$ cat src/rtl/decode_pkg.sv
// Shared definitions for the RISC-V decode stage: opcode and funct7
// constants, ALU control / operand-source encodings, the skid-buffer state
// type and the decoded-control payload carried through the buffer.
package decode_pkg;

  localparam int unsigned INSTR_W = 32;
  localparam int unsigned REG_W   = 5;

  localparam logic [6:0] OPC_LUI       = 7'b0110111;
  localparam logic [6:0] OPC_AUIPC     = 7'b0010111;
  localparam logic [6:0] OPC_JAL       = 7'b1101111;
  localparam logic [6:0] OPC_JALR      = 7'b1100111;
  localparam logic [6:0] OPC_BRANCH    = 7'b1100011;
  localparam logic [6:0] OPC_LOAD      = 7'b0000011;
  localparam logic [6:0] OPC_STORE     = 7'b0100011;
  localparam logic [6:0] OPC_OP_IMM    = 7'b0010011;
  localparam logic [6:0] OPC_OP        = 7'b0110011;
  localparam logic [6:0] OPC_OP_IMM_32 = 7'b0011011;
  localparam logic [6:0] OPC_OP_32     = 7'b0111011;

  localparam logic [6:0] F7_BASE   = 7'b0000000;
  localparam logic [6:0] F7_ALT    = 7'b0100000;
  localparam logic [6:0] F7_MULDIV = 7'b0000001;
  localparam logic [5:0] F6_BASE   = 6'b000000;
  localparam logic [5:0] F6_ALT    = 6'b010000;

  typedef enum logic [3:0] {
    ALU_ADD  = 4'b0000,
    ALU_SUB  = 4'b1000,
    ALU_SLL  = 4'b0001,
    ALU_SLT  = 4'b0010,
    ALU_SLTU = 4'b0011,
    ALU_XOR  = 4'b0100,
    ALU_SRL  = 4'b0101,
    ALU_SRA  = 4'b1101,
    ALU_OR   = 4'b0110,
    ALU_AND  = 4'b0111
  } alu_ctrl_e;

  typedef enum logic [1:0] {
    SRC_RS2    = 2'b00,
    SRC_IMM    = 2'b01,
    SRC_PC_IMM = 2'b10
  } alu_src_e;

  typedef enum logic [1:0] {
    BUF_EMPTY = 2'b00,
    BUF_HALF  = 2'b01,
    BUF_FULL  = 2'b10
  } buf_state_e;

  // Decoded control; the immediate travels separately at XLEN width.
  typedef struct packed {
    logic [REG_W-1:0] rd;
    logic [REG_W-1:0] rs1;
    logic [REG_W-1:0] rs2;
    alu_ctrl_e        alu_ctrl;
    alu_src_e         alu_src;
    logic [2:0]       br_func;
    logic [2:0]       mem_size;
    logic             we;
    logic             branch;
    logic             jump;
    logic             mem_read;
    logic             mem_write;
    logic             mem_to_reg;
    logic             word_op;
    logic             muldiv;
    logic [2:0]       md_op;
    logic             illegal;
  } ctrl_t;

  // Base (funct7 = 0) ALU operation selected directly by funct3.
  function automatic alu_ctrl_e alu_base(input logic [2:0] funct3);
    return alu_ctrl_e'({1'b0, funct3});
  endfunction

endpackage

$ cat src/rtl/decode_comb.sv
// Pure combinational RV32I/RV64I decoder: instruction word -> control
// struct plus sign-extended immediate.
// Optional feature macro: DECODE_MEXT_EN enables M-extension decode.
// Ports:
//   instr_i  32-bit instruction word
//   ctrl_o   decoded control (register indices, ALU/memory/branch control)
//   imm_o    XLEN-wide sign-extended immediate (0 for R-type)
module decode_comb
  import decode_pkg::*;
#(
  parameter int unsigned XLEN           = 32,
  parameter bit          SUPPRESS_X0_WE = 1'b1
) (
  input  logic [INSTR_W-1:0] instr_i,
  output ctrl_t              ctrl_o,
  output logic [XLEN-1:0]    imm_o
);

  localparam bit IS_RV64 = (XLEN == 64);

  logic [6:0]      opcode;
  logic [2:0]      funct3;
  logic [6:0]      funct7;
  logic [XLEN-1:0] imm_i, imm_s, imm_b, imm_u, imm_j;
  logic            sh_base, sh_alt;
  logic            illegal;

  assign opcode = instr_i[6:0];
  assign funct3 = instr_i[14:12];
  assign funct7 = instr_i[31:25];

  assign imm_i = XLEN'($signed(instr_i[31:20]));
  assign imm_s = XLEN'($signed({instr_i[31:25], instr_i[11:7]}));
  assign imm_b = XLEN'($signed({instr_i[31], instr_i[7], instr_i[30:25],
                                instr_i[11:8], 1'b0}));
  assign imm_u = XLEN'($signed({instr_i[31:12], 12'b0}));
  assign imm_j = XLEN'($signed({instr_i[31], instr_i[19:12], instr_i[20],
                                instr_i[30:21], 1'b0}));

  // RV64 shift-immediates have a 6-bit shamt, so only funct6 is checked.
  assign sh_base = IS_RV64 ? (instr_i[31:26] == F6_BASE) : (funct7 == F7_BASE);
  assign sh_alt  = IS_RV64 ? (instr_i[31:26] == F6_ALT)  : (funct7 == F7_ALT);

  always_comb begin
    ctrl_o     = '0;
    imm_o      = '0;
    illegal    = 1'b0;
    ctrl_o.rd  = instr_i[11:7];
    ctrl_o.rs1 = instr_i[19:15];
    ctrl_o.rs2 = instr_i[24:20];

    case (opcode)
      OPC_OP: begin
        ctrl_o.we = 1'b1;
        if (funct7 == F7_BASE) begin
          ctrl_o.alu_ctrl = alu_base(funct3);
        end else if (funct7 == F7_ALT && (funct3 == 3'b000 || funct3 == 3'b101)) begin
          ctrl_o.alu_ctrl = alu_ctrl_e'({1'b1, funct3});
`ifdef DECODE_MEXT_EN
        end else if (funct7 == F7_MULDIV) begin
          ctrl_o.muldiv   = 1'b1;
          ctrl_o.md_op    = funct3;
          ctrl_o.alu_ctrl = ALU_ADD;
`endif
        end else begin
          illegal = 1'b1;
        end
      end

      OPC_OP_32: begin
        ctrl_o.we      = 1'b1;
        ctrl_o.word_op = 1'b1;
        if (!IS_RV64) begin
          illegal = 1'b1;
        end else if (funct7 == F7_BASE &&
                     (funct3 == 3'b000 || funct3 == 3'b001 || funct3 == 3'b101)) begin
          ctrl_o.alu_ctrl = alu_base(funct3);
        end else if (funct7 == F7_ALT && (funct3 == 3'b000 || funct3 == 3'b101)) begin
          ctrl_o.alu_ctrl = alu_ctrl_e'({1'b1, funct3});
`ifdef DECODE_MEXT_EN
        end else if (funct7 == F7_MULDIV && (funct3 == 3'b000 || funct3[2])) begin
          ctrl_o.muldiv   = 1'b1;
          ctrl_o.md_op    = funct3;
          ctrl_o.alu_ctrl = ALU_ADD;
`endif
        end else begin
          illegal = 1'b1;
        end
      end

      OPC_OP_IMM: begin
        imm_o          = imm_i;
        ctrl_o.alu_src = SRC_IMM;
        ctrl_o.we      = 1'b1;
        case (funct3)
          3'b001: begin
            ctrl_o.alu_ctrl = ALU_SLL;
            illegal         = !sh_base;
          end
          3'b101: begin
            ctrl_o.alu_ctrl = sh_alt ? ALU_SRA : ALU_SRL;
            illegal         = !(sh_base || sh_alt);
          end
          default: ctrl_o.alu_ctrl = alu_base(funct3);
        endcase
      end

      OPC_OP_IMM_32: begin
        imm_o          = imm_i;
        ctrl_o.alu_src = SRC_IMM;
        ctrl_o.we      = 1'b1;
        ctrl_o.word_op = 1'b1;
        case (funct3)
          3'b000: ctrl_o.alu_ctrl = ALU_ADD;
          3'b001: begin
            ctrl_o.alu_ctrl = ALU_SLL;
            illegal         = (funct7 != F7_BASE);
          end
          3'b101: begin
            ctrl_o.alu_ctrl = (funct7 == F7_ALT) ? ALU_SRA : ALU_SRL;
            illegal         = !(funct7 == F7_BASE || funct7 == F7_ALT);
          end
          default: illegal = 1'b1;
        endcase
        if (!IS_RV64) illegal = 1'b1;
      end

      OPC_LOAD: begin
        imm_o             = imm_i;
        ctrl_o.alu_src    = SRC_IMM;
        ctrl_o.we         = 1'b1;
        ctrl_o.mem_read   = 1'b1;
        ctrl_o.mem_to_reg = 1'b1;
        ctrl_o.mem_size   = funct3;
        illegal = (funct3 == 3'b111) ||
                  (!IS_RV64 && (funct3 == 3'b011 || funct3 == 3'b110));
      end

      OPC_STORE: begin
        imm_o            = imm_s;
        ctrl_o.alu_src   = SRC_IMM;
        ctrl_o.mem_write = 1'b1;
        ctrl_o.mem_size  = funct3;
        illegal = (funct3 > (IS_RV64 ? 3'd3 : 3'd2));
      end

      OPC_BRANCH: begin
        imm_o           = imm_b;
        ctrl_o.branch   = 1'b1;
        ctrl_o.alu_ctrl = ALU_SUB;
        ctrl_o.br_func  = funct3;
        illegal = (funct3 == 3'b010 || funct3 == 3'b011);
      end

      OPC_JAL: begin
        imm_o          = imm_j;
        ctrl_o.alu_src = SRC_PC_IMM;
        ctrl_o.jump    = 1'b1;
        ctrl_o.we      = 1'b1;
      end

      OPC_JALR: begin
        imm_o          = imm_i;
        ctrl_o.alu_src = SRC_IMM;
        ctrl_o.jump    = 1'b1;
        ctrl_o.we      = 1'b1;
      end

      OPC_LUI: begin
        imm_o          = imm_u;
        ctrl_o.alu_src = SRC_IMM;
        ctrl_o.we      = 1'b1;
        ctrl_o.rs1     = '0;
      end

      OPC_AUIPC: begin
        imm_o          = imm_u;
        ctrl_o.alu_src = SRC_PC_IMM;
        ctrl_o.we      = 1'b1;
      end

      default: illegal = 1'b1;
    endcase

    if (instr_i[1:0] != 2'b11) illegal = 1'b1;

    // Illegal encodings must not have architectural side effects.
    if (illegal) begin
      ctrl_o.we         = 1'b0;
      ctrl_o.branch     = 1'b0;
      ctrl_o.jump       = 1'b0;
      ctrl_o.mem_read   = 1'b0;
      ctrl_o.mem_write  = 1'b0;
      ctrl_o.mem_to_reg = 1'b0;
      ctrl_o.muldiv     = 1'b0;
    end
    ctrl_o.illegal = illegal;

    if (SUPPRESS_X0_WE && ctrl_o.rd == '0) ctrl_o.we = 1'b0;
  end

endmodule

$ cat src/rtl/decode_stage.sv
// Registered, handshaked RISC-V decode stage with a two-entry skid buffer
// (main output register + skid register) and synchronous flush.
// Optional feature macro: DECODE_MEXT_EN (M-extension decode, in decode_comb).
// Ports:
//   clk_i, rst_i (async, active-high), flush_i
//   in_valid_i / in_ready_o, in_instr_i, in_pc_i      upstream
//   out_valid_o / out_ready_i, out_pc_o, out_rd_o, out_rs1_o, out_rs2_o,
//   out_imm_o, out_alu_ctrl_o, out_alu_src_o, out_br_func_o, out_mem_size_o,
//   out_we_o, out_branch_o, out_jump_o, out_mem_read_o, out_mem_write_o,
//   out_mem_to_reg_o, out_word_op_o, out_muldiv_o, out_md_op_o,
//   out_illegal_o                                     downstream
module decode_stage
  import decode_pkg::*;
#(
  parameter int unsigned XLEN           = 32,
  parameter bit          SUPPRESS_X0_WE = 1'b1
) (
  input  logic               clk_i,
  input  logic               rst_i,
  input  logic               flush_i,
  input  logic               in_valid_i,
  output logic               in_ready_o,
  input  logic [INSTR_W-1:0] in_instr_i,
  input  logic [XLEN-1:0]    in_pc_i,
  output logic               out_valid_o,
  input  logic               out_ready_i,
  output logic [XLEN-1:0]    out_pc_o,
  output logic [REG_W-1:0]   out_rd_o,
  output logic [REG_W-1:0]   out_rs1_o,
  output logic [REG_W-1:0]   out_rs2_o,
  output logic [XLEN-1:0]    out_imm_o,
  output logic [3:0]         out_alu_ctrl_o,
  output logic [1:0]         out_alu_src_o,
  output logic [2:0]         out_br_func_o,
  output logic [2:0]         out_mem_size_o,
  output logic               out_we_o,
  output logic               out_branch_o,
  output logic               out_jump_o,
  output logic               out_mem_read_o,
  output logic               out_mem_write_o,
  output logic               out_mem_to_reg_o,
  output logic               out_word_op_o,
  output logic               out_muldiv_o,
  output logic [2:0]         out_md_op_o,
  output logic               out_illegal_o
);

  ctrl_t           dec_ctrl_d;
  logic [XLEN-1:0] dec_imm_d;

  buf_state_e      state_q;
  logic            in_ready_q, out_valid_q;
  ctrl_t           main_ctrl_q, skid_ctrl_q;
  logic [XLEN-1:0] main_imm_q, skid_imm_q;
  logic [XLEN-1:0] main_pc_q, skid_pc_q;
  logic            accept;

  decode_comb #(
    .XLEN          (XLEN),
    .SUPPRESS_X0_WE(SUPPRESS_X0_WE)
  ) u_decode_comb (
    .instr_i(in_instr_i),
    .ctrl_o (dec_ctrl_d),
    .imm_o  (dec_imm_d)
  );

  assign accept = in_valid_i && in_ready_q;

  // Skid-buffer FSM; main register always holds the oldest entry.
  always_ff @(posedge clk_i or posedge rst_i) begin
    if (rst_i) begin
      state_q     <= BUF_EMPTY;
      in_ready_q  <= 1'b1;
      out_valid_q <= 1'b0;
      main_ctrl_q <= '0;
      main_imm_q  <= '0;
      main_pc_q   <= '0;
      skid_ctrl_q <= '0;
      skid_imm_q  <= '0;
      skid_pc_q   <= '0;
    end else if (flush_i) begin
      state_q     <= BUF_EMPTY;
      in_ready_q  <= 1'b1;
      out_valid_q <= 1'b0;
    end else begin
      case (state_q)
        BUF_EMPTY: begin
          if (accept) begin
            main_ctrl_q <= dec_ctrl_d;
            main_imm_q  <= dec_imm_d;
            main_pc_q   <= in_pc_i;
            out_valid_q <= 1'b1;
            state_q     <= BUF_HALF;
          end
        end
        BUF_HALF: begin
          if (accept && out_ready_i) begin
            main_ctrl_q <= dec_ctrl_d;
            main_imm_q  <= dec_imm_d;
            main_pc_q   <= in_pc_i;
          end else if (accept) begin
            skid_ctrl_q <= dec_ctrl_d;
            skid_imm_q  <= dec_imm_d;
            skid_pc_q   <= in_pc_i;
            in_ready_q  <= 1'b0;
            state_q     <= BUF_FULL;
          end else if (out_ready_i) begin
            out_valid_q <= 1'b0;
            state_q     <= BUF_EMPTY;
          end
        end
        BUF_FULL: begin
          if (out_ready_i) begin
            main_ctrl_q <= skid_ctrl_q;
            main_imm_q  <= skid_imm_q;
            main_pc_q   <= skid_pc_q;
            in_ready_q  <= 1'b1;
            state_q     <= BUF_HALF;
          end
        end
        default: begin
          state_q     <= BUF_EMPTY;
          in_ready_q  <= 1'b1;
          out_valid_q <= 1'b0;
        end
      endcase
    end
  end

  assign in_ready_o       = in_ready_q;
  assign out_valid_o      = out_valid_q;
  assign out_pc_o         = main_pc_q;
  assign out_imm_o        = main_imm_q;
  assign out_rd_o         = main_ctrl_q.rd;
  assign out_rs1_o        = main_ctrl_q.rs1;
  assign out_rs2_o        = main_ctrl_q.rs2;
  assign out_alu_ctrl_o   = main_ctrl_q.alu_ctrl;
  assign out_alu_src_o    = main_ctrl_q.alu_src;
  assign out_br_func_o    = main_ctrl_q.br_func;
  assign out_mem_size_o   = main_ctrl_q.mem_size;
  assign out_we_o         = main_ctrl_q.we;
  assign out_branch_o     = main_ctrl_q.branch;
  assign out_jump_o       = main_ctrl_q.jump;
  assign out_mem_read_o   = main_ctrl_q.mem_read;
  assign out_mem_write_o  = main_ctrl_q.mem_write;
  assign out_mem_to_reg_o = main_ctrl_q.mem_to_reg;
  assign out_word_op_o    = main_ctrl_q.word_op;
  assign out_muldiv_o     = main_ctrl_q.muldiv;
  assign out_md_op_o      = main_ctrl_q.md_op;
  assign out_illegal_o    = main_ctrl_q.illegal;

endmodule

$ cat config.mk
export PLATFORM = asap7
export DESIGN_NAME = decode_stage
export DESIGN_NICKNAME = d
export VERILOG_FILES = /design/src/rtl/decode_pkg.sv /design/src/rtl/decode_comb.sv /design/src/rtl/decode_stage.sv
export SDC_FILE = /design/constraint.sdc
export NUM_CORES = 1
export LEC_CHECK = 0
export BUFFER_PORTS_ARGS = -buffer_cell BUFx2_ASAP7_75t_R
export CORE_ASPECT_RATIO = 0.8
export CORE_MARGIN = 0.75
export CORE_UTILIZATION = 50
export CORNER = BC
export DETAILED_ROUTE_END_ITERATION = 8
export PLACE_DENSITY = 0.72
export SYNTH_ARGS = -nofsm -noshare
export SYNTH_HDL_FRONTEND = slang
export SYNTH_SLANG_ARGS = --single-unit
$ cat constraint.sdc
# times in ps, capacitances in fF
create_clock -name clk_i -period 1717 [get_ports clk_i]
set_input_delay 171.7 -clock clk_i [delete_from_list [all_inputs] [get_ports clk_i]]
set_output_delay 171.7 -clock clk_i [all_outputs]
set_load 2 [all_outputs]
$ cat asap7_excerpts/config.mk
# Some lines of asap7/config.mk
# The design's config.mk overrides what is set with ?=.
export DONT_USE_CELLS          = *x1p*_ASAP7* *xp*_ASAP7*
export DONT_USE_CELLS          += SDF* ICG*
export MIN_ROUTING_LAYER       ?= M2
export MIN_CLK_ROUTING_LAYER   ?= M4
export MAX_ROUTING_LAYER       ?= M7
$ cat asap7_excerpts/tech.lef
# Some lines of asap7/lef/asap7_tech_1x_201209.lef
LAYER M1
  TYPE ROUTING ;
  DIRECTION VERTICAL ;
  PITCH 0.036 ;
  WIDTH 0.018 ;
END M1
LAYER M2
  TYPE ROUTING ;
  DIRECTION HORIZONTAL ;
  WIDTH 0.018 ;
  PITCH 0.045 0.036 ;
END M2
LAYER M3
  TYPE ROUTING ;
  DIRECTION VERTICAL ;
  PITCH 0.036 ;
  WIDTH 0.018 ;
END M3
LAYER M4
  TYPE ROUTING ;
  DIRECTION HORIZONTAL ;
  PITCH 0.048 ;
  WIDTH 0.024 ;
END M4
LAYER M5
  TYPE ROUTING ;
  DIRECTION VERTICAL ;
  PITCH 0.048 ;
  WIDTH 0.024 ;
END M5
LAYER M6
  TYPE ROUTING ;
  DIRECTION HORIZONTAL ;
  PITCH 0.064 ;
  WIDTH 0.032 ;
END M6
LAYER M7
  TYPE ROUTING ;
  DIRECTION VERTICAL ;
  PITCH 0.064 ;
  WIDTH 0.032 ;
  TYPE ROUTING ;
  DIRECTION VERTICAL ;
END M7
# Some lines of asap7/lef/asap7sc7p5t_28_R_1x_220121a.lef
SITE asap7sc7p5t
  CLASS CORE ;
  SIZE 0.054 BY 0.270 ;
END asap7sc7p5t
$ cat asap7_excerpts/setRC.tcl
# Some lines of asap7/setRC.tcl
# kohm/um and fF/um, for estimates until the routed wires are extracted.
set_layer_rc -layer M2 -resistance 4.62311E-02 -capacitance 1.84542E-01
set_layer_rc -layer M3 -resistance 3.63251E-02 -capacitance 1.53955E-01
set_layer_rc -layer M4 -resistance 2.03083E-02 -capacitance 1.89434E-01
set_layer_rc -layer M5 -resistance 1.93005E-02 -capacitance 1.71593E-01
set_layer_rc -layer M6 -resistance 1.18619E-02 -capacitance 1.76146E-01
set_layer_rc -layer M7 -resistance 1.25311E-02 -capacitance 1.47030E-01
set_wire_rc -signal -resistance 3.23151E-02 -capacitance 1.73323E-01
set_wire_rc -clock -resistance 5.13971E-02 -capacitance 1.44549E-01
$ cat asap7_excerpts/cells.lib
/* Excerpt of the cell library that the flow read, with its values unchanged. It holds, for a
   selection of cell families, the type with the most total area after synthesis of the first run.
   It also covers part of the worst setup path after layout of the first run. Some of that path's
   arcs have their delay table, in full. Units and nominal conditions, the same in each file, are
   given once. Other cells, attributes and tables are omitted. */
/* asap7/lib/NLDM/asap7sc7p5t_AO_RVT_FF_nldm_211120.lib.gz */
library (asap7sc7p5t_AO_RVT_FF_nldm_211120) {
  delay_model : table_lookup;
  capacitive_load_unit (1,ff);
  leakage_power_unit : "1pW";
  time_unit : "1ps";
  voltage_unit : "1V";
  nom_temperature : 0;
  nom_voltage : 0.77;
  operating_conditions (PVT_0P77V_0C) {
    process : 1;
    temperature : 0;
    voltage : 0.77;
  }
  cell (AO21x1_ASAP7_75t_R) {
    area : 0.08748;
    leakage_power () {
      value : 82.0151;
    }
    pin (Y) {
      direction : output;
      function : "(A1 * A2) + (B)";
      max_capacitance : 46.08;
    }
    pin (A1) {
      direction : input;
      capacitance : 0.620008;
    }
    pin (A2) {
      direction : input;
      capacitance : 0.634173;
    }
    pin (B) {
      direction : input;
      capacitance : 0.634463;
    }
  }
}
/* asap7/lib/NLDM/asap7sc7p5t_INVBUF_RVT_FF_nldm_220122.lib.gz */
library (asap7sc7p5t_INVBUF_RVT_FF_nldm_211120) {
  lu_table_template (delay_template_7x7_x1) {
    variable_1 : input_net_transition;
    variable_2 : total_output_net_capacitance;
  }
  cell (BUFx6f_ASAP7_75t_R) {
    area : 0.1458;
    pin (Y) {
      direction : output;
      function : "A";
      max_capacitance : 184.32;
      timing () {
        related_pin : "A";
        timing_sense : positive_unate;
        timing_type : combinational;
        cell_fall (delay_template_7x7_x1) {
          index_1 ("5, 10, 20, 40, 80, 160, 320");
          index_2 ("2.88, 5.76, 11.52, 23.04, 46.08, 92.16, 184.32");
          values ( \
            "11.6621, 13.293, 16.0337, 20.8956, 30.1405, 48.369, 84.7359", \
            "13.3651, 14.9841, 17.745, 22.5971, 31.841, 50.0699, 86.4332", \
            "16.4406, 18.0847, 20.795, 25.6444, 34.9128, 53.1437, 89.5148", \
            "20.8547, 22.59, 25.426, 30.38, 39.6808, 57.9089, 94.2168", \
            "27.0463, 28.9333, 31.9833, 37.1106, 46.4456, 64.7215, 101.006", \
            "35.7222, 37.8226, 41.1084, 46.4533, 55.8543, 74.0139, 110.301", \
            "48.2373, 50.5824, 54.2681, 60.1279, 69.7688, 87.9994, 124.265" \
          );
        }
      }
    }
    pin (A) {
      direction : input;
      capacitance : 1.33316;
    }
  }
  cell (INVx1_ASAP7_75t_R) {
    area : 0.04374;
    leakage_power () {
      value : 32.6162;
    }
    pin (Y) {
      direction : output;
      function : "!A";
      max_capacitance : 46.08;
      timing () {
        related_pin : "A";
        timing_sense : negative_unate;
        timing_type : combinational;
        cell_fall (delay_template_7x7_x1) {
          index_1 ("5, 10, 20, 40, 80, 160, 320");
          index_2 ("0.72, 1.44, 2.88, 5.76, 11.52, 23.04, 46.08");
          values ( \
            "4.69356, 6.37879, 9.72935, 16.3992, 29.7051, 56.2699, 109.458", \
            "5.91043, 7.93671, 11.3697, 17.9746, 31.2557, 57.8164, 110.967", \
            "7.4414, 10.1602, 14.3589, 21.2492, 34.4354, 61.0358, 114.182", \
            "9.35102, 13.0167, 18.6943, 27.2499, 40.9069, 67.4718, 120.526", \
            "11.6061, 16.525, 24.021, 35.6269, 53.035, 80.1167, 133.667", \
            "14.0438, 20.6049, 30.6629, 45.8437, 69.4384, 104.651, 159.314", \
            "15.9662, 24.7547, 38.2493, 58.9832, 90.5531, 137.12, 207.424" \
          );
        }
      }
    }
    pin (A) {
      direction : input;
      capacitance : 0.683716;
    }
  }
}
/* asap7/lib/NLDM/asap7sc7p5t_OA_RVT_FF_nldm_211120.lib.gz */
library (asap7sc7p5t_OA_RVT_FF_nldm_211120) {
  cell (OA21x2_ASAP7_75t_R) {
    area : 0.10206;
    leakage_power () {
      value : 118.393;
    }
    pin (Y) {
      direction : output;
      function : "(A1 * B) + (A2 * B)";
      max_capacitance : 92.16;
    }
    pin (A1) {
      direction : input;
      capacitance : 0.618357;
    }
    pin (A2) {
      direction : input;
      capacitance : 0.64849;
    }
    pin (B) {
      direction : input;
      capacitance : 0.636321;
    }
  }
}
/* asap7/lib/NLDM/asap7sc7p5t_SIMPLE_RVT_FF_nldm_211120.lib.gz */
library (asap7sc7p5t_SIMPLE_RVT_FF_nldm_250407) {
  lu_table_template (delay_template_7x7) {
    variable_1 : input_net_transition;
    variable_2 : total_output_net_capacitance;
  }
  cell (NAND2x1_ASAP7_75t_R) {
    area : 0.08748;
    cell_leakage_power : 73.0228;
    leakage_power () {
      value : 73.0228;
    }
    pin (Y) {
      direction : output;
      function : "(!A) + (!B)";
      max_capacitance : 46.08;
    }
    pin (A) {
      direction : input;
      capacitance : 1.07898;
    }
    pin (B) {
      direction : input;
      capacitance : 1.08055;
    }
  }
  cell (OR4x2_ASAP7_75t_R) {
    area : 0.11664;
    pin (Y) {
      direction : output;
      function : "(A) + (B) + (C) + (D)";
      max_capacitance : 92.16;
      timing () {
        related_pin : "D";
        timing_sense : positive_unate;
        timing_type : combinational;
        cell_fall (delay_template_7x7) {
          index_1 ("5, 10, 20, 40, 80, 160, 320");
          index_2 ("1.44, 2.88, 5.76, 11.52, 23.04, 46.08, 92.16");
          values ( \
            "31.6042, 34.883, 40.1276, 48.715, 63.5289, 91.0191, 144.699", \
            "32.4115, 35.6892, 40.9294, 49.5161, 64.3388, 91.8198, 145.517", \
            "33.878, 37.1541, 42.398, 50.9912, 65.8296, 93.2851, 147.001", \
            "36.5125, 39.7872, 45.0362, 53.6431, 68.4778, 95.9595, 149.639", \
            "40.348, 43.728, 49.1391, 57.9138, 72.9152, 100.441, 154.157", \
            "46.912, 50.4229, 55.989, 64.9699, 80.2001, 108.002, 161.838", \
            "59.0881, 62.8772, 68.7907, 78.2543, 93.878, 121.819, 175.719" \
          );
        }
      }
    }
    pin (A) {
      direction : input;
      capacitance : 0.656953;
    }
    pin (B) {
      direction : input;
      capacitance : 0.61397;
    }
    pin (C) {
      direction : input;
      capacitance : 0.611683;
    }
    pin (D) {
      direction : input;
      capacitance : 0.629715;
    }
  }
}
/* asap7/lib/NLDM/asap7sc7p5t_SEQ_RVT_FF_nldm_220123.lib */
library (asap7sc7p5t_SEQ_RVT_FF_nldm_220123) {
  cell (DFFASRHQNx1_ASAP7_75t_R) {
    area : 0.37908;
    leakage_power () {
      value : 190.671;
    }
    pin (QN) {
      direction : output;
      function : "IQN";
      max_capacitance : 46.08;
    }
    pin (CLK) {
      direction : input;
      capacitance : 0.503152;
    }
    pin (D) {
      direction : input;
      capacitance : 0.623429;
    }
    pin (RESETN) {
      direction : input;
      capacitance : 0.802909;
    }
    pin (SETN) {
      direction : input;
      capacitance : 1.16446;
    }
    ff (IQN,IQNN) {
      clear : "!SETN";
      clocked_on : "CLK";
      next_state : "!D";
      preset : "!RESETN";
    }
  }
}
Use of the excerpt's cells after synthesis of the first run
- cells by type (cell type ; number ; total area (sq um)):
    DFFASRHQNx1 ; 200 ; 75.816
    OA21x2 ; 97 ; 9.900
    AO21x1 ; 107 ; 9.360
    NAND2x1 ; 104 ; 9.098
    INVx1 ; 145 ; 6.342
    BUFx6f ; 10 ; 1.458
    other types (35) ; 406 ; 44.192
    total ; 1069 ; 156.166

Worst setup path after layout of the first run, arc by arc
With extracted wires. A load is pins plus wire; the timer also models wire resistance, so a delay can differ from the table's value at that load.
- path type: input to register
- arrival at the input port: 171.7 ps
- arc by arc (cell type ; arc ; edge in and out ; wire delay to the input (ps) ; slew at the input (ps) ; load (fF) ; cell delay (ps)):
    BUFx2 ; A->Y ; rise->rise ; 0.1 ; 0.2 ; 3.11 ; 13.9
    INVx1 ; A->Y ; rise->fall ; 0.4 ; 12.7 ; 2.95 ; 12.2
    OR3x1 ; C->Y ; fall->fall ; 0.2 ; 17.5 ; 1.38 ; 24.2
    OR4x2 ; D->Y ; fall->fall ; 0.1 ; 13.1 ; 17.59 ; 55.7
    BUFx6f ; A->Y ; fall->fall ; 2.5 ; 59.1 ; 121.36 ; 35.8
    NAND2x1 ; B->Y ; fall->rise ; 96.3 ; 306.6 ; 0.74 ; 37.3
    OA21x2 ; B->Y ; rise->rise ; 0.1 ; 40.8 ; 0.88 ; 20.8
- data arrival time: 471.2 ps
- data required time: 1761.7 ps
- path slack: 1290.5 ps

==> impl_metrics.csv, run 1 <==
group,metric,value,unit
timing,maxSlewViolCount,0,
clock_tree,cts_hold_buffers,0,
timing,finalCritPeriodShare,24.84,%
power,power.density,2821,nW/um2
synthesis,synth-warning-count,1,
detailed_routing,drtPass1Iterations,5,
power,p_switching,0.1616,mW
die,die_area,367.9,um2
power,p_int,0.3431,mW
power,seq_power_share,45.1,%
critical_path,critical_path_class,"in2reg",
critical_path,crit_chain,"BUFx2, INVx1, OR3x1, OR4x2, BUFx6f, NAND2x1, OA21x2",
placement,io_buffer_count,169,
global_route,overflow,0,
clock_tree,clockBufferDepth,2,
synthesis,syn_area_per_cell,0.1461,um2
clock_tree,cts_tree,"built",
critical_path,cpPeakStageDelay,56,ps
global_route,grt_pass1_vias,10470,
synthesis,synthAdderAreaFrac,0,%
clock_tree,clock_sinks,200,
timing,fin_ws,1290,ps
critical_path,ff2ff_setup_slack,1320,ps
synthesis,async_reset_ff_share,100.0,%
cells_and_area,drive_gt1_share,29.55,%
synthesis,synth-xor-area-share,0.2054,%
die,pin_count,174,
die,initial_core_util,50.59,%
synthesis,synth-simple-area-share,14.06,%
placement,place_area,173.6,um2
clock_tree,cts_resized,0,
synthesis,synth_cells,1069,
die,rows,58,
power,max-vdd-ir-drop,0.0009204,V
critical_path,crit_buf_inv,3,
global_route,grt_usage,11.19,%
die,die_y,17.31,um
placement,gp_congestion,0.5648,
synthesis,netlist_area,156.2,um2
synthesis,synth_comb_area_leader,"compound AO/OA/AOI/OAI gates",
synthesis,ys_types,41,
power,power.total,0.5048,mW
synthesis,synth_flop_cell,"DFFASRHQNx1",
clock_tree,path_clk_slew,21,ps
timing,min_period,426.5,ps
synthesis,ys_seq_area_share,48.55,%
detailed_routing,drtAntennaViolNets,0,
cells_and_area,syn_to_final_growth,14.59,%
detailed_routing,routed_wl,3.408,mm
cells_and_area,fin_util,57.98,%
critical_path,end_kind,"flop",
critical_path,startpoint_type,"input port",
detailed_routing,drc_errors,0,
job,maxCapViolCount,0,
critical_path,crit_slowest_cell,"OR4x2",
detailed_routing,drt-vias-per-instance,7.687,
clock_tree,htree_levels,4,
placement,post-place-ws,1256,ps
timing,setup-tns-final,0,ps
global_route,grt_start_max_net_pins,127,
critical_path,path_delay_family,"simple AND/OR/NAND/NOR gates",
timing,slew_headroom,1.065,%
synthesis,synth_compound_area_share,27.80,%
timing,hold_violations,0,
global_route,grt_pass1_wl,5.392,mm
synthesis,ys_ff_latch,200,
detailed_routing,drt_iter0_markers,359,
placement,dp_hpwl,2.199,mm
timing,rsz0062_at_grt,"no",
critical_path,crit_fanout,126,
cells_and_area,stdcell_count,1500,
cells_and_area,final_nets,1440,
timing,fin_hold_ws,39.00,ps
clock_tree,clock-root-buffer,"BUFx4",
power,switching_share,32.01,%
power,combPwrFrac,27.3,%
detailed_routing,vias,11530,
timing,fmax,2.345,GHz
cells_and_area,antennaDiodeCount,0,
detailed_routing,wl_per_cell,2.272,um
die,die_w,21.26,um
worst_hold_path,hold_path.class,"reg2reg",
die,core,308.7,um2
timing,finalSetupViolCount,0,
status,status,"finished, final reports clean",
critical_path,crit_required,1762,ps
critical_path,crit_arrival,471,ps
timing,worstMarginPinSlew,316.6,ps
cells_and_area,nFillCells,1637,
clock_tree,cts_buffers,17,
power,p_leak,84.74,nW
power,pwr-share-clk,27.7,%
clock_tree,clkLatencyLatePin,66,ps
placement,place_inst,1468,
timing,skew,5.027,ps
cells_and_area,final_cell_area,179.0,um2
clock_tree,post-cts-setup-buffer-count,0,
## per-layer routing
layer,track usage (%),wire [um],up-vias
M7,0,4,-
M4,3.679,428,141
M5,2.868,107,2
M2,28.43,1312,6425
M6,0,0,2
M3,20.54,1554,857
M1,-,-,4104
## cell type report
class | instances | area, um2 | area share [%]
clock inverters | 11 | 1.225 | 0.6844
repair buffers | 177 | 13.25 | 7.406
inverters | 147 | 6.488 | 3.626
multi-input cells | 624 | 65.79 | 36.76
flip-flops and latches | 200 | 75.82 | 42.37
clock buffers | 21 | 4.082 | 2.281
tie cells | 204 | 8.923 | 4.986
well taps | 116 | 3.383 | 1.890
## cell usage in the layout, fill, tap and decap left out, types with 2 or more instances in the layout
cell type / netlist / final
AND2x2: 18 / 17
AND3x1: 53 / 53
AND4x1: 14 / 14
AND5x1: 10 / 10
AO211x2: 2 / 2
AO21x1: 107 / 106
AO221x1: 37 / 37
AO22x1: 19 / 19
AO22x2: 7 / 7
AO32x1: 4 / 4
AOI211x1: 3 / 3
AOI21x1: 23 / 23
AOI221x1: 8 / 8
AOI22x1: 4 / 4
BUFx10: 0 / 17
BUFx12: 0 / 2
BUFx2: 68 / 170
BUFx3: 14 / 5
BUFx6f: 10 / 2
DFFASRHQNx1: 200 / 200
INVx1: 145 / 144
INVx2: 2 / 2
INVx3: 0 / 4
INVx4: 0 / 2
INVx5: 0 / 5
NAND2x1: 104 / 104
NOR2x1: 12 / 12
OA211x2: 57 / 57
OA21x2: 97 / 97
OA22x2: 6 / 6
OAI21x1: 3 / 3
OAI22x1: 7 / 7
OR2x2: 2 / 2
OR3x1: 14 / 14
OR4x1: 4 / 3
TIEHIx1: 1 / 200
TIELOx1: 1 / 4
XOR2x2: 2 / 2
## final timing paths
path	startpoint	endpoint	depth (start not counted)
max	in_valid_i	skid_pc_q[28]	7
min	out_alu_src_o[0]	out_alu_src_o[0]	1
max reg2reg	state_q[1]	skid_pc_q[28]	6
min reg2reg	out_alu_src_o[0]	out_alu_src_o[0]	1
max in group asynchronous	rst_i	in_ready_o	3
min in group asynchronous	rst_i	out_imm_o[27]	2
## state kept, by name, summed over array words and instances, names as in the netlist, 3 cells and up
signal          cells
out_alu_ctrl_o      4
out_rs2_o           5
skid_imm_q         32
out_rs1_o           5
out_imm_o          32
out_mem_size_o      3
out_rd_o            5
skid_pc_q          32
out_pc_o           32
out_br_func_o       3
skid_ctrl_q        34
## worst register-to-register path: cells and delay by family (launching register included)
| kind | cells | stage delay [ps] |
|---|---|---|
| AO/OA/AOI/OAI | 1 | 21 |
| AND/OR/NAND/NOR | 3 | 224 |
| flip-flops | 1 | 58 |
| buffers and inverters | 2 | 78 |
## synthesized netlist by cell type, types with 2 or more instances
cell type	number	area share (%)
INVx2	2	0.075
AND4x1	14	0.91
OR3x1	14	0.78
DFFASRHQNx1	200	49
NOR2x1	12	0.67
OA22x2	6	0.56
AOI221x1	8	1.0
INVx1	145	4.1
AND5x1	10	0.75
NAND2x1	104	5.8
OA211x2	57	4.3
AND2x2	18	1.0
AOI22x1	4	0.37
AO32x1	4	0.30
OA21x2	97	6.3
AND3x1	53	3.0
AO22x1	19	1.6
AO211x2	2	0.30
OAI21x1	3	0.22
XOR2x2	2	0.21
BUFx4f	4	0.30
OR2x2	2	0.11
BUFx6f	10	0.93
OR4x1	4	0.26
AOI21x1	23	1.7
AO22x2	7	0.65
AO21x1	107	6.0
AOI211x1	3	0.34
BUFx3	14	0.78
AO221x1	37	3.5
OAI22x1	7	0.65
BUFx2	68	3.2
## power groups by stage
stage / logic, mW / registers (mW) / clock network, mW
after floorplan: 0.109 / 0.230 / 0
after global placement: 0.136 / 0.231 / 0
final: 0.138 / 0.227 / 0.140
after detailed placement: 0.137 / 0.231 / 0
after global routing: 0.145 / 0.230 / 0.146
after CTS: 0.138 / 0.228 / 0.141
## kinds of logic after synthesis
| kind of cell | after synthesis |
|---|---|
| other cells | 2 |
| buf+inv | 243 |
| simple gates | 238 |
| compound gates | 384 |
| xor+xnor | 2 |
| flops | 200 |
No activity file was read; power rests on OpenSTA's default activity.
==> run 2, diff against run 1 <==
==> constraint.sdc (replaced) <==
# times in ps, capacitances in fF
create_clock -name clk_i -period 420 [get_ports clk_i]
set_input_delay 42 -clock clk_i [delete_from_list [all_inputs] [get_ports clk_i]]
set_output_delay 42 -clock clk_i [all_outputs]
set_load 2 [all_outputs]
==> run 2 against run 1 <==
  * Cell count is 4.9% higher
  * First-iteration DRC count is 18% higher
  * Total power grew to 4.1 times the previous value
  * Cell area is 3.5% higher
  * Clock power grew to 4.1 times the previous value
  * Sequential cell count stayed put
  * Clock skew is 0.29 ps lower
  * Non-clock buffer count is 74 higher
  * Combinational power grew to 4.2 times the previous value
  * Worst setup slack worse by 1200 ps
  * Via count is 3.8% higher
  * Critical endpoint is now out_pc_o[25]
  * Largest cell class unchanged
==> impl_metrics.csv, run 2 (synthesis results as in run 1) <==
group,metric,value,unit
cells_and_area,final_nets,1514,
critical_path,critical_path_class,"reg2reg",
cells_and_area,largest_reg_flops,34,
die,rows,58,
detailed_routing,wl_m2,1.371,mm
global_route,overflow,0,
clock_tree,clockBufferDepth,2,
timing,hold_violations,0,
cells_and_area,drive_gt1_share,33.13,%
timing,setup-tns-final,0,ps
clock_tree,path_clk_slew,15,ps
timing,fin_hold_ws,2.945,ps
timing,rsz0062_at_grt,"no",
power,max-vdd-ir-drop,0.004292,V
clock_tree,clock_sinks,200,
cells_and_area,syn_to_final_growth,18.60,%
critical_path,cpPeakStageDelay,86,ps
cells_and_area,nFillCells,1625,
die,die_area,367.9,um2
job,maxCapViolCount,0,
detailed_routing,drt-vias-per-instance,7.602,
cells_and_area,max_flop_register,"skid_ctrl_q",
detailed_routing,drtPass1Iterations,4,
clock_tree,cts_tree,"built",
detailed_routing,wl_per_cell,2.227,um
detailed_routing,drc_errors,0,
timing,maxSlewViolCount,0,
global_route,grt_start_max_net_pins,87,
critical_path,crit_arrival,437,ps
detailed_routing,drt_iter0_markers,423,
critical_path,crit_chain,"BUFx3, INVx1, OR3x1, AOI21x1, BUFx6f, OA211x2, AO21x1",
detailed_routing,routed-wl-m4,424,um
die,die_w,21.26,um
timing,min_period,379.3,ps
timing,slew_headroom,10.77,%
critical_path,startpoint_type,"flop",
timing,fmax,2.637,GHz
clock_tree,clock-root-buffer,"BUFx4",
detailed_routing,vias,11970,
critical_path,path_delay_family,"compound AO/OA/AOI/OAI gates",
status,status,"finished, final reports clean",
die,initial_core_util,50.59,%
clock_tree,clkLatencyLatePin,65,ps
cells_and_area,final_common_cell,"BUFx2",
detailed_routing,dr_wl_m3,1.605,mm
timing,finalSetupViolCount,0,
global_route,grt_pass1_vias,10540,
worst_hold_path,hold_path.class,"in2async",
power,power.density,11230,nW/um2
die,core,308.7,um2
detailed_routing,routed_wl,3.506,mm
detailed_routing,drtAntennaViolNets,0,
critical_path,crit_required,478,ps
die,die_y,17.31,um
timing,finalCritPeriodShare,90.31,%
cells_and_area,most-common-layout-cells,"BUFx2 (234), DFFASRHQNx1 (200), TIEHIx1 (200)",
power,p_leak,88.75,nW
critical_path,crit_slowest_cell,"OA211x2",
power,power.total,2.080,mW
critical_path,end_kind,"flop",
clock_tree,htree_levels,4,
critical_path,crit_fanout,86,
placement,io_buffer_count,169,
timing,skew,4.735,ps
clock_tree,cts_buffers,17,
global_route,grt_usage,11.51,%
placement,dp_hpwl,2.304,mm
cells_and_area,antennaDiodeCount,0,
critical_path,crit_buf_inv,3,
placement,gp_congestion,0.5760,
global_route,grt_pass1_wl,5.511,mm
die,pin_count,174,
cells_and_area,fin_util,60.00,%
clock_tree,post-cts-setup-buffer-count,0,
timing,worstMarginPinSlew,285.5,ps
-- run 2: changes by cell type in the layout (fill, tap and decap cells not counted), sizes merged --
cell     before  now
INV         157  156
CKINVDC       1    4
BUF         198  270
-- run 2: worst paths after layout --
check	from	to	slack [ps]	cells after the start
max	state_q[0]	out_pc_o[25]	41	7
min	rst_i	skid_pc_q[26]	3	2
max reg2reg	state_q[0]	out_pc_o[25]	41	7
min reg2reg	out_imm_o[2]	out_imm_o[2]	39	1
max in group asynchronous	rst_i	out_valid_o	300	3
min in group clk_i	in_pc_i[16]	skid_pc_q[16]	4	3
-- run 2: per-layer routing --
metal / track usage [%] / vias to the layer above
M2: 30.02 / 6677
M3: 21.27 / 905
M7: 0 / -
M1: - / 4252
M4: 3.113 / 129
M5: 2.603 / 2
M6: 0 / 0
-- run 2: final cells by class --
type / instances / area, um2 / area share, %
tap: 116 / 3.383 / 1.826
sequential: 200 / 75.82 / 40.94
inverter: 147 / 6.503 / 3.511
tie: 204 / 8.923 / 4.818
clock buffer: 19 / 3.776 / 2.039
multi-input combinational: 624 / 65.79 / 35.52
clock inverter: 13 / 2.129 / 1.149
timing repair buffer: 251 / 18.90 / 10.20
-- run 2: stage by stage --
stage | area (um2) | std cells | worst slack, ps
CTS | 183.9 | 1556 | 113.9
floorplan | 165.0 | 1271 | 115.8
detailed placement | 174.6 | 1477 | 118.9
global placement | 174.6 | 1477 | 122.6
finish | 185.2 | 1574 | 40.71
global route | 185.2 | 1574 | 92.05
-- run 2: repair_timing --
action,in CTS,in global routing
hold buffers,47,18
hold endpoints to repair,50,18
resized for setup,0,0
-- run 2: where the power goes --
part | internal [mW] | total (mW) | switching [mW] | leakage, nW
Clock | 0.275 | 0.569 | 0.295 | 4.60
Sequential | 0.828 | 0.929 | 0.101 | 22.9
Combinational | 0.298 | 0.582 | 0.284 | 61.2
==> run 3, diff against run 2 <==
--- a/config.mk
+++ b/config.mk
@@ -6,12 +6,14 @@
 export NUM_CORES = 1
 export LEC_CHECK = 0
 export BUFFER_PORTS_ARGS = -buffer_cell BUFx2_ASAP7_75t_R
+export CELL_PAD_IN_SITES_DETAIL_PLACEMENT = 0
+export CELL_PAD_IN_SITES_GLOBAL_PLACEMENT = 1
 export CORE_ASPECT_RATIO = 0.8
 export CORE_MARGIN = 0.75
-export CORE_UTILIZATION = 50
+export CORE_UTILIZATION = 47
 export CORNER = BC
 export DETAILED_ROUTE_END_ITERATION = 8
-export PLACE_DENSITY = 0.72
+export PLACE_DENSITY = 0.81
 export SYNTH_ARGS = -nofsm -noshare
 export SYNTH_HDL_FRONTEND = slang
 export SYNTH_SLANG_ARGS = --single-unit
==> run 3 against run 2 <==
  * Cell area is 1.1% lower
  * The run now ends with hold timing unresolved
  * Critical endpoint is now skid_pc_q[18]
  * Core utilization is 4.5 points lower
  * Sequential cell count stayed put
  * Critical path type unchanged
==> impl_metrics.csv, run 3 (synthesis results as in run 1) <==
group,metric,value,unit
cells_and_area,largest_reg_flops,34,
worst_hold_path,hold_path.class,"in2async",
critical_path,crit_path_start,"state_q[1]",
cells_and_area,most-common-layout-cells,"BUFx2 (216), DFFASRHQNx1 (200), TIEHIx1 (200)",
critical_path,cpPeakStageDelay,56,ps
critical_path,crit_chain,"INVx2, OR3x1, OR4x2, BUFx6f, NAND2x1, OA21x2",
die,pin_count,174,
cells_and_area,final_nets,1495,
detailed_routing,routed_wl,3.483,mm
global_route,grt_usage,10.75,%
global_route,grt_pass1_vias,10390,
die,die_y,17.80,um
detailed_routing,drtPass1Iterations,4,
status,status,"finished, violations left",
timing,rsz0062_at_grt,"no",
cells_and_area,multi_input_comb_area,65.79,um2
cells_and_area,drive_gt1_share,32.15,%
status,violations,"hold timing",
timing,worstMarginPinSlew,200.2,ps
placement,gp_congestion,0.5645,
clock_tree,clockBufferDepth,2,
cells_and_area,fin_util,55.55,%
critical_path,crit_buf_inv,2,
critical_path,critical_path_class,"reg2reg",
timing,fin_hold_ws,-1.260,ps
timing,hold_violations,1,
critical_path,reg2regPathDepth,6,
global_route,grt_pass1_wl,5.465,mm
detailed_routing,wl_m2,1.384,mm
timing,finalCritPeriodShare,73.51,%
clock_tree,clock-root-buffer,"BUFx4",
die,initial_core_util,47.35,%
critical_path,crit_arrival,357,ps
clock_tree,cts_tree,"built",
critical_path,crit_slowest_cell,"DFFASRHQNx1",
power,p_leak,87.69,nW
timing,maxSlewViolCount,0,
cells_and_area,syn_to_final_growth,17.32,%
critical_path,r2r_start,"state_q[1]",
clock_tree,cts_resized,0,
detailed_routing,vias,11800,
clock_tree,path_clk_slew,14,ps
critical_path,end_kind,"flop",
clock_tree,clock_sinks,200,
power,power.density,11310,nW/um2
placement,io_buffer_count,169,
timing,skew,5.397,ps
cells_and_area,max_flop_register,"skid_ctrl_q",
power,max-vdd-ir-drop,0.004573,V
critical_path,crit_required,469,ps
detailed_routing,drt_iter0_markers,220,
timing,finalSetupViolCount,0,
die,die_area,389.5,um2
cells_and_area,final_common_cell,"BUFx2",
critical_path,crit_fanout,93,
detailed_routing,dr_wl_m3,1.633,mm
critical_path,path_delay_family,"simple AND/OR/NAND/NOR gates",
clock_tree,clkLatencyLatePin,65,ps
timing,slew_headroom,37.44,%
cells_and_area,nFillCells,1805,
critical_path,ff2ff_setup_slack,111,ps
timing,setup-tns-final,0,ps
cells_and_area,stdcell_count,1557,
cells_and_area,regArea,75.82,um2
timing,min_period,308.8,ps
die,core,329.8,um2
placement,place_inst,1480,
detailed_routing,drt-vias-per-instance,7.577,
detailed_routing,drtAntennaViolNets,0,
global_route,overflow,0,
power,power.total,2.072,mW
job,maxCapViolCount,0,
clock_tree,post-cts-setup-buffer-count,0,
critical_path,startpoint_type,"flop",
clock_tree,htree_levels,4,
clock_tree,cts_buffers,17,
detailed_routing,wl_per_cell,2.237,um
cells_and_area,antennaDiodeCount,0,
die,die_w,21.88,um
timing,fmax,3.239,GHz
detailed_routing,drc_errors,0,
detailed_routing,routed-wl-m4,360,um
global_route,grt_start_max_net_pins,94,
die,rows,60,
placement,dp_hpwl,2.262,mm
critical_path,worstReg2RegEnd,"skid_pc_q[18]",
[run 3: changes by cell type in the layout (fill, tap and decap cells not counted), sizes merged]
cell     previous run  this run
BUF               270       254
CKINVDC             4         1
INV               156       154
[run 3: per-stage QoR]
step                      setup WS [ps]  instance area, um2
final                             111.2               183.2
after global routing              114.4               183.2
after CTS                         130.4               183.1
after detailed placement          130.5               174.5
after global placement            134.5               174.5
after floorplan                   115.8               165.0
[run 3: worst reg2reg max path, stage delays in order (launching register included)]
cell and delay, ps:
DFFASRHQNx1 56, INVx2 38, OR3x1 34, OR4x2 35
BUFx6f 24, NAND2x1 88, OA21x2 20
[run 3: worst max path at each step]
| stage | endpoint | slack, ps | cells past startpoint |
|---|---|---|---|
| final | skid_pc_q[18] | 111 | 6 |
| after global routing | skid_pc_q[18] | 114 | 6 |
| after CTS | out_alu_ctrl_o[0] | 130 | 6 |
| after detailed placement | out_alu_ctrl_o[0] | 130 | 6 |
| after global placement | out_imm_o[0] | 135 | 6 |
| after floorplan | in_ready_o | 116 | 1 |
[run 3: cell type report]
| type | instances | area share [%] |
|---|---|---|
| Clock buffer | 22 | 2.379 |
| Clock inverter | 8 | 0.5173 |
| Inverter | 147 | 3.549 |
| Multi-Input combinational cell | 624 | 35.91 |
| Sequential cell | 200 | 41.38 |
| Tap cell | 120 | 1.910 |
| Tie cell | 204 | 4.870 |
| Timing Repair Buffer | 232 | 9.486 |
[run 3: power by group]
part | leakage [nW] | switching [mW] | total (mW) | internal [mW]
registers | 22.9 | 0.0983 | 0.927 | 0.828
logic | 60.1 | 0.283 | 0.576 | 0.292
clock network | 4.69 | 0.269 | 0.570 | 0.301
[run 3: per-layer routing]
layer,part of all wire (%),vias up,GRT usage [%]
M1,-,4212,-
M2,40,6647,27.40
M3,47,814,20.33
M4,10,124,2.922
M5,3.0,0,2.593
M6,0,0,0
M7,0,-,0
[run 3: timing repair]
| action | in CTS | in global routing |
|---|---|---|
| hold endpoints to repair | 49 | 1 |
| setup endpoints to repair | 0 | 0 |
| hold buffers | 46 | 1 |
